==> src/rtl/alu_seq_param.sv <==
// Handshaked WIDTH-generic ALU: 1-cycle ops, WIDTH+1-cycle shift-add MUL, one op in flight.
// in_ready only in IDLE; Result/flags held in DONE until out_ready (one bubble per op).
module alu_seq_param #(
  parameter  int WIDTH = 16,
  localparam int SHW   = $clog2(WIDTH)
) (
  input  logic             Clock,
  input  logic             Reset,
  input  logic [WIDTH-1:0] A,
  input  logic [WIDTH-1:0] B,
  input  logic [3:0]       ALUOp,
  input  logic [SHW-1:0]   shamt,
  input  logic             in_valid,
  output logic             in_ready,
  output logic             out_valid,
  input  logic             out_ready,
  output logic [WIDTH-1:0] Result,
  output logic             Zero,
  output logic             Overflow,
  output logic             CarryOut,
  output logic             IllegalOp
);

  localparam logic [3:0] OP_AND  = 4'b0000;
  localparam logic [3:0] OP_OR   = 4'b0001;
  localparam logic [3:0] OP_ADD  = 4'b0010;
  localparam logic [3:0] OP_XOR  = 4'b0011;
  localparam logic [3:0] OP_NOR  = 4'b0100;
  localparam logic [3:0] OP_SUB  = 4'b0110;
  localparam logic [3:0] OP_SLT  = 4'b0111;
  localparam logic [3:0] OP_SLTU = 4'b1000;
  localparam logic [3:0] OP_SLL  = 4'b1001;
  localparam logic [3:0] OP_SRL  = 4'b1010;
  localparam logic [3:0] OP_SRA  = 4'b1011;
  localparam logic [3:0] OP_MUL  = 4'b1100;

  typedef enum logic [1:0] {IDLE, MUL, DONE} state_t;
  state_t state;

  logic [WIDTH:0]     add_sum, sub_sum;
  logic               add_ovf, sub_ovf;
  logic [WIDTH-1:0]   c_res;
  logic               c_ovf, c_cy, c_ill;

  logic [2*WIDTH-1:0] acc, mcand, acc_next;
  logic [WIDTH-1:0]   mplier;
  logic [SHW-1:0]     cnt;

  // SUB is A + ~B + 1 so CarryOut means "no borrow"
  always_comb begin
    add_sum = {1'b0, A} + {1'b0, B};
    sub_sum = {1'b0, A} + {1'b0, ~B} + {{WIDTH{1'b0}}, 1'b1};
    add_ovf = (A[WIDTH-1] == B[WIDTH-1])  & (add_sum[WIDTH-1] != A[WIDTH-1]);
    sub_ovf = (A[WIDTH-1] == ~B[WIDTH-1]) & (sub_sum[WIDTH-1] != A[WIDTH-1]);
    c_res = '0;
    c_ovf = 1'b0;
    c_cy  = 1'b0;
    c_ill = 1'b0;
    case (ALUOp)
      OP_AND:  c_res = A & B;
      OP_OR:   c_res = A | B;
      OP_ADD:  begin c_res = add_sum[WIDTH-1:0]; c_ovf = add_ovf; c_cy = add_sum[WIDTH]; end
      OP_XOR:  c_res = A ^ B;
      OP_NOR:  c_res = ~(A | B);
      OP_SUB:  begin c_res = sub_sum[WIDTH-1:0]; c_ovf = sub_ovf; c_cy = sub_sum[WIDTH]; end
      // sign of the true difference, robust against overflow of the raw MSB
      OP_SLT:  c_res = {{(WIDTH-1){1'b0}}, sub_sum[WIDTH-1] ^ sub_ovf};
      OP_SLTU: c_res = {{(WIDTH-1){1'b0}}, (A < B)};
      OP_SLL:  c_res = A << shamt;
      OP_SRL:  c_res = A >> shamt;
      OP_SRA:  c_res = WIDTH'($signed(A) >>> shamt);
      OP_MUL:  c_res = '0;
      default: c_ill = 1'b1;
    endcase
  end

  assign acc_next = acc + (mplier[0] ? mcand : '0);

  always_ff @(posedge Clock) begin
    if (Reset) begin
      state     <= IDLE;
      in_ready  <= 1'b1;
      out_valid <= 1'b0;
      Result    <= '0;
      Zero      <= 1'b1;
      Overflow  <= 1'b0;
      CarryOut  <= 1'b0;
      IllegalOp <= 1'b0;
      acc       <= '0;
      mcand     <= '0;
      mplier    <= '0;
      cnt       <= '0;
    end else begin
      case (state)
        IDLE: if (in_valid) begin
          in_ready <= 1'b0;
          if (ALUOp == OP_MUL) begin
            acc    <= '0;
            mcand  <= {{WIDTH{1'b0}}, A};
            mplier <= B;
            cnt    <= '0;
            state  <= MUL;
          end else begin
            Result    <= c_res;
            Zero      <= (c_res == '0);
            Overflow  <= c_ovf;
            CarryOut  <= c_cy;
            IllegalOp <= c_ill;
            out_valid <= 1'b1;
            state     <= DONE;
          end
        end
        // one multiplier bit per cycle, LSB first; always WIDTH iterations
        MUL: begin
          acc    <= acc_next;
          mcand  <= mcand << 1;
          mplier <= mplier >> 1;
          cnt    <= cnt + SHW'(1);
          if (cnt == SHW'(WIDTH - 1)) begin
            Result    <= acc_next[WIDTH-1:0];
            Zero      <= (acc_next[WIDTH-1:0] == '0);
            Overflow  <= |acc_next[2*WIDTH-1:WIDTH];
            CarryOut  <= 1'b0;
            IllegalOp <= 1'b0;
            out_valid <= 1'b1;
            state     <= DONE;
          end
        end
        DONE: if (out_ready) begin
          out_valid <= 1'b0;
          in_ready  <= 1'b1;
          state     <= IDLE;
        end
        default: state <= IDLE;
      endcase
    end
  end

endmodule

==> config.mk <==
export PLATFORM = asap7
export DESIGN_NAME = alu_seq_param
export DESIGN_NICKNAME = d
export VERILOG_FILES = /design/src/rtl/alu_seq_param.sv
export SDC_FILE = /design/constraint.sdc
export NUM_CORES = 1
export LEC_CHECK = 0
export ABC_CLOCK_PERIOD_IN_PS = 590
export BUFFER_PORTS_ARGS = -buffer_cell BUFx4_ASAP7_75t_R
export CORE_MARGIN = 3
export CORE_UTILIZATION = 39
export CORNER = TC
export DETAILED_ROUTE_END_ITERATION = 12
export GPL_TIMING_DRIVEN = 1
export SLEW_MARGIN = 40
export SYNTH_ARGS = -nofsm -noshare
export SYNTH_HDL_FRONTEND = slang
export SYNTH_SLANG_ARGS = --single-unit
==> constraint.sdc <==
# times in ps, capacitances in fF
create_clock -name Clock -period 590 [get_ports Clock]
set_clock_uncertainty 10 [all_clocks]
set_input_delay 118 -clock Clock [delete_from_list [all_inputs] [get_ports Clock]]
set_output_delay 118 -clock Clock [all_outputs]
set_load 2 [all_outputs]
==> results of run 1 <==
-- metrics by stage --
stage	total power, uW	setup slack [ps]	cells	hold WS (ps)
floorplan	614	17.0	1672	45.4
global placement	687	2.58	1819	47.2
detailed placement	688	1.23	1819	46.9
CTS	863	32.8	1835	47.9
global route	889	13.4	1837	49.1
finish	863	17.1	1837	47.9
-- kinds of logic after synthesis --
group	Yosys count
compound gates	576
xor+xnor	119
fa+ha+maj	53
buf+inv	284
flops	108
simple gates	532
-- registers in the layout (all words and copies together) (netlist names) --
| signal | count |
|---|---|
| acc | 32 |
| mcand | 32 |
| Result | 16 |
| mplier | 16 |
| cnt | 4 |
| state | 2 |
| CarryOut | 1 |
| IllegalOp | 1 |
| Overflow | 1 |
| Zero | 1 |
| in_ready | 1 |
| out_valid | 1 |
-- worst paths after layout --
| check | endpoint | slack [ps] | cells after the start |
|---|---|---|---|
| worst max-delay path | Overflow | 17 | 13 |
| worst max register to register | Overflow | 17 | 13 |
| worst min register to register | mplier[8] | 48 | 1 |
| worst min-delay path | mplier[8] | 48 | 1 |
-- power by group --
group / switching, uW / internal [uW]
sequential: 27.3 / 260
combinational: 219 / 176
clock: 85.0 / 95.9
-- synth_stat cells (all sizes together) (19+ instances only) --
cell	number
DFFHQN	108
AND2	135
OA211	95
BUF	161
NOR2	91
OR2	49
AOI211	50
AO32	47
OAI21	27
INV	123
OA21	75
XOR2	46
AO221	20
AND3	48
NAND2	88
XNOR2	73
OAI22	19
AOI21	37
AO21	157
MAJ	51
OR3	53
-- critical path, stage by stage (launching register included) --
cell	delay, ps
DFFHQNx3	79
BUFx6f	37
BUFx6f	43
NOR2x1	21
XNOR2x2	42
AO32x1	42
AND4x1	21
OA211x2	37
OR3x1	38
AOI21x1	22
XNOR2x2	39
OR5x1	42
OR5x1	48
OA21x2	25
-- routing by layer --
layer / vias up / wire [um]
M7: - / 0
M6: 0 / 0
M5: 0 / 75
M4: 49 / 558
M3: 978 / 2580
M2: 8927 / 2190
M1: 5952 / -
-- layout make-up --
| cell class | count | area (sq um) |
|---|---|---|
| well taps | 162 | 4.72 |
| inverters | 123 | 5.42 |
| clock inverters | 3 | 0.773 |
| flip-flops and latches | 108 | 31.5 |
| repair buffers | 148 | 14.8 |
| multi-input cells | 1280 | 143 |
| clock buffers | 13 | 2.68 |
| fillers | 2465 | 281 |
==> impl_metrics.toml, run 1 <==
[die]
rows = 81
die_w_um = 28.2
initial_utilization = 0.398
io_pins = 66
core_area_sq_um = 484
dieArea_sq_um = 796
dieHeight_um = 28.2

[synthesis]
async_flop_share = 0
netlist_area_sq_um = 193
synth_comb_area_leader = "compound AO/OA/AOI/OAI gates"
yosysTopAreaCell = "DFFHQNx1"
ys_types = 44
post-synth-top-area-fraction = 0.164
ys_seq_area_frac = 0.164
ys_warn_count = 1
synth_simple_gate_area_frac = 0.253
avgSynthCellArea_sq_um = 0.115
syn-num-nets = 1718
syn_inst = 1672
synth_area_leaders = "DFFHQNx1 (16%), AO21x1 (7.1%), AND2x2 (6.1%), XNOR2x2 (6.0%), BUFx2 (5.8%)"
synth-main-ff-cell = "DFFHQNx1"
synth_compound_area_frac = 0.355
synth_fa_ha_area_frac = 0.0369
synth_xor_area_frac = 0.0992
yosys_register_bits = 108

[pwr]
cellPowerDensity_nw_per_um2 = 4250
p_leak_uw = 0.188
vdd_ir_drop_max_mv = 1.43

[route]
wirelength_mm = 5.41
avgViaCountPerCell = 8.66
firstDrtPassIters = 4
drt_iter0_markers = 395
drcViolationCount = 0
ant_nets = 0
vias = 15900
wl_per_cell_um = 2.94

[critical_path]
end_kind = "register"
critPathRequiredTime_ps = 637
crit_type = "reg -> reg"
startpoint_type = "register"
crit_arrival_ps = 620
cp-startpoint = "mplier[0]"
r2r_start = "mplier[0]"
path_max_fanout = 31

[clocking]
clk_path_buf_depth = 2
clk_pin_slew_ps = 21
cts.sinks = 108
root_buffer = "BUFx8"
cts_tree = "built"
cts-resized-gates = 0
cts_buffers = 9
cts_setup_buffers = 0
clk_latency_ps = 60
ctsHoldBuffers = 0
htreeDepth = 3

[grt]
overflow = 0
grt_use_m2 = 0.193
top_usage_layer = "M2"
use_m3 = 0.155
grtUsageTotal = 0.0787
grt_max_degree = 55
grt_pass1_vias = 13400
grt_first_pass_wirelength_mm = 7.98
use_m4 = 0.0207

[placed_design]
dp_hpwl_mm = 4.23
io_buffers = 65
place_congestion = 0.600
placed_cell_area_sq_um = 199

[run]
maxCapViolCount = 0

[layout]
design_area_sq_um = 203
n_antenna_cell = 0
layout.nets = 1716
final_cell_mix = "AO21x1 (157), AND2x2 (135), INVx1 (120)"
utilization = 0.420
drive_gt1_frac = 0.432
layout_commonest_cell = "AO21x1"
areaGrowthSynthToFinish_pct = 5.54

[timing]
timing.fmax_ghz = 1.75
relSlewSlack = 0.415
period_minus_slack_ps = 573
tightest_slew_ps = 187
setup_viol = 0
period_share = 0.971
fin_setup_tns_ps = 0
final-max-slew-violation-count = 0
finalHoldViolCount = 0
rsz0062_at_grt = "no"

[outcome]
status = "completed"

[min_path]
worst_hold_startpoint = "mplier[8]"
hp-class = "reg -> reg"
Power figures use the tool's default switching activity.
==> run 2: changes to the inputs <==
ABC_CLOCK_PERIOD_IN_PS = default   (was 590)
clock period = 570 ps   (was 590 ps; I/O delays follow)
==> run 2 against run 1 <==
Net effect: clock power decreased by 11%; non-clock buffer count up 18; die area unchanged; worst setup slack worse by 10 ps; count of clock-buffer cells in the layout is 4 lower; highest routed layer unchanged; design area grew 0.66%; critical path depth is 1 lower; sequential share of layout area down 0.10 points; flip-flop and latch count is the same.
==> impl_metrics.toml, run 2 (synthesized netlist as in run 1, its figures left out) <==
[critical_path]
crit_arrival_ps = 612
critPathRequiredTime_ps = 619
crit_type = "reg -> reg"
end_kind = "register"
path_max_fanout = 34
startpoint_type = "register"

[placed_design]
place_congestion = 0.606
pre_cts_ws_ps = -11.9
dp_hpwl_mm = 4.24
io_buffers = 65
placed_cell_area_sq_um = 201

[route]
wl_m3_mm = 2.58
vias = 16000
m4WireLength_um = 592
avgViaCountPerCell = 8.65
ant_nets = 0
wl_m2_mm = 2.18
highest_layer = "M5"
drcViolationCount = 0
drt_iter0_markers = 367
wirelength_mm = 5.43
wl_per_cell_um = 2.93
firstDrtPassIters = 5

[die]
dieHeight_um = 28.2
die_w_um = 28.2
io_pins = 66
core_area_sq_um = 484
dieArea_sq_um = 796
initial_utilization = 0.398
rows = 81

[layout]
design_area_sq_um = 204
final_cell_mix = "AO21x1 (157), AND2x2 (135), INVx1 (120)"
layout_commonest_cell = "AO21x1"
n_antenna_cell = 0
layout.nets = 1734
largestRegisters = "acc x32, mcand x32"
drive_gt1_frac = 0.438
areaGrowthSynthToFinish_pct = 6.23

[pwr]
power_switching_share = 0.403
intPower_uw = 520
seqPwrFrac = 0.338
cellPowerDensity_nw_per_um2 = 4270
vdd_ir_drop_max_mv = 1.54
p_switching_uw = 352
p_leak_uw = 0.191
comb_power_share = 0.478
power.share.clock = 0.185

[clocking]
cts_tree = "built"
htreeDepth = 3
ctsHoldBuffers = 0
clk_latency_ps = 62
cts_buffers = 9
cts-resized-gates = 0
cts.sinks = 108
clk_path_buf_depth = 2
root_buffer = "BUFx8"
clk_pin_slew_ps = 21
cts_setup_buffers = 0

[outcome]
status = "completed"

[grt]
grt_max_degree = 68
grtUsageTotal = 0.0788
grt_first_pass_wirelength_mm = 8.03
grt_pass1_vias = 13700
overflow = 0

[run]
maxCapViolCount = 0

[timing]
fin_hold_ws_ps = 47.4
tightest_slew_ps = 180
finalHoldViolCount = 0
timing.fmax_ghz = 1.78
layout_setup_ws_ps = 7.00
final-max-slew-violation-count = 0
period_minus_slack_ps = 563
rsz0062_at_grt = "no"
period_share = 0.988
setup_viol = 0
relSlewSlack = 0.438
fin_setup_tns_ps = 0

[min_path]
hp-class = "reg -> reg"
## run 2: worst paths after layout
check | slack (ps) | to | depth (start not counted) | start
max reg2reg | 7 | Overflow | 12 | mplier[0]
min | 47 | mplier[5] | 1 | mplier[5]
min reg2reg | 47 | mplier[5] | 1 | mplier[5]
max | 7 | Overflow | 12 | mplier[0]
## run 2: power by group through the flow
stage | Combinational [uW] | Sequential (uW) | Clock, uW
2_1_floorplan | 346 | 289 | 0
3_3_place_gp | 413 | 304 | 0
3_5_place_dp | 414 | 304 | 0
4_1_cts | 414 | 295 | 163
5_1_grt | 434 | 297 | 169
6_report | 417 | 295 | 161
## run 2: routing by layer
layer	global-route usage	vias up
M1	-	5988
M2	0.190	9006
M3	0.155	987
M4	0.0245	58
M5	0.0111	0
M6	0	0
M7	0	-
## run 2: cell type report
class                   instances  area, sq um
well taps                     162         4.72
multi-input cells            1280          143
repair buffers                166         16.7
fillers                      2435          280
inverters                     123         5.42
flip-flops and latches        108         31.5
clock inverters                 7         1.30
clock buffers                   9         1.57
## run 2: through the flow
step / utilization / instances / total power [uW]
after floorplan: - / 1672 / 635
after global placement: 0.415 / 1837 / 717
after detailed placement: 0.415 / 1837 / 718
after CTS: 0.421 / 1853 / 872
after global routing: 0.422 / 1855 / 900
final: 0.422 / 1855 / 872
## run 2: worst max-delay path: stages, from the launching register on
cell and delay, ps:
DFFHQNx3 75, BUFx10 35, BUFx3 52, AO21x1 31, AO32x1 45, AND2x2 29, OA211x2 35, OR3x1 40
AOI21x1 22, XNOR2x2 39, OR5x1 42, OR5x1 49, OA21x2 25
==> run 3: changes to the inputs <==
CELL_PAD_IN_SITES_DETAIL_PLACEMENT = 1   (was default)
CELL_PAD_IN_SITES_GLOBAL_PLACEMENT = 1   (was default)
PLACE_DENSITY_LB_ADDON = 0.1   (was default)
==> run 3 against run 2 <==
Net effect: clock power rose by 5%; worst setup slack improved by 3.5 ps; register-to-register slack improved by 3 ps; fmax rose by 0.62%; hold slack got worse by 0.43 ps; power rose by 1.9%; wire length rose by 12%; cell count rose by 0.38%; flip-flop and latch count did not move; sequential power barely moved; die area did not move; utilization rose by 0.14 points; largest cell class unchanged.
==> impl_metrics.toml, run 3 (synthesized netlist as in run 1, its figures left out) <==
[run]
maxCapViolCount = 0

[critical_path]
r2r_start = "mplier[0]"
crit_type = "reg -> reg"
end_kind = "register"
path_max_fanout = 24
critPathRequiredTime_ps = 618
startpoint_type = "register"
crit_arrival_ps = 608
cp-startpoint = "mplier[0]"

[min_path]
worst_hold_startpoint = "mplier[7]"
hp-class = "reg -> reg"

[placed_design]
pre_cts_ws_ps = -14.8
place_congestion = 0.611
dp_hpwl_mm = 4.79
io_buffers = 65
placed_cell_area_sq_um = 202

[layout]
design_area_sq_um = 205
largestRegisters = "acc x32, mcand x32"
areaGrowthSynthToFinish_pct = 6.59
n_antenna_cell = 0
utilization = 0.424
layout.nets = 1741
final_cell_mix = "AO21x1 (157), AND2x2 (135), INVx1 (120)"
drive_gt1_frac = 0.441
layout_commonest_cell = "AO21x1"

[timing]
rsz0062_at_grt = "no"
timing.fmax_ghz = 1.79
finalHoldViolCount = 0
layout_setup_ws_ps = 10.5
period_minus_slack_ps = 560
relSlewSlack = 0.448
period_share = 0.982
fin_setup_tns_ps = 0
setup_viol = 0
tightest_slew_ps = 177
final-max-slew-violation-count = 0

[grt]
overflow = 0
grt_max_degree = 68
grt_pass1_vias = 14500
grtUsageTotal = 0.0886
grt_first_pass_wirelength_mm = 8.81

[clocking]
clk_path_buf_depth = 2
cts_tree = "built"
htreeDepth = 3
clk_pin_slew_ps = 21
clk_latency_ps = 63
root_buffer = "BUFx8"
cts_buffers = 9
cts.sinks = 108
ctsHoldBuffers = 0

[pwr]
p_switching_uw = 348
finalPower_uw = 889
seqPwrFrac = 0.335
power.share.clock = 0.190
vdd_ir_drop_max_mv = 2.05
cellPowerDensity_nw_per_um2 = 4330
intPower_uw = 541
p_leak_uw = 0.193
power_switching_share = 0.391
comb_power_share = 0.474

[die]
rows = 81
dieArea_sq_um = 796
initial_utilization = 0.398
dieHeight_um = 28.2
core_area_sq_um = 484
io_pins = 66
die_w_um = 28.2

[route]
highest_layer = "M5"
wl_m2_mm = 2.31
firstDrtPassIters = 6
wl_per_cell_um = 3.27
wirelength_mm = 6.09
vias = 16000
m4WireLength_um = 433
drt_iter0_markers = 358
ant_nets = 0
drcViolationCount = 0
avgViaCountPerCell = 8.60
wl_m3_mm = 3.22

[outcome]
status = "completed"
run 3: path summary, 6_finish.rpt:
check              end  slack [ps]  depth (start not counted)
max reg2reg   Overflow          10                         12
min          mplier[7]          47                          1
min reg2reg  mplier[7]          47                          1
max           Overflow          10                         12
run 3: final cells by class:
class | instances | area, sq um
multi-input cells | 1280 | 143
clock buffers | 12 | 2.20
repair buffers | 173 | 17.4
clock inverters | 4 | 0.656
flip-flops and latches | 108 | 31.5
well taps | 162 | 4.72
fillers | 3130 | 279
inverters | 123 | 5.42
run 3: critical path: stages (launching register included):
cell	delay, ps
DFFHQNx3	81
BUFx6f	35
NOR2x1	23
XNOR2x2	40
AO32x1	52
AND4x1	28
OA211x2	40
NOR2x1	19
XNOR2x2	38
OR5x1	50
OR5x1	48
OR5x1	52
OA21x2	27
run 3: power by group through the flow:
stage / registers [uW] / logic, uW / clock network, uW
after floorplan: 289 / 346 / 0
after global routing: 300 / 439 / 179
after global placement: 308 / 416 / 0
final: 298 / 421 / 169
after CTS: 298 / 419 / 172
after detailed placement: 308 / 418 / 0
run 3: what timing repair did:
item	4_1_cts	5_1_grt
gates resized for setup	0	1
setup buffers	0	0
endpoints found under the setup margin	0	1
run 3: metrics by stage:
step                cells  hold WS, ps
global placement     1845         47.1
global route         1862         48.7
CTS                  1861         48.0
finish               1862         47.0
detailed placement   1845         47.3
floorplan            1672         45.4
run 3: metal layers:
metal,track usage,up-vias
M2,0.190,9223
M5,0.0144,0
M7,0,-
M4,0.0185,76
M6,0,0
M3,0.200,714
M1,-,6003
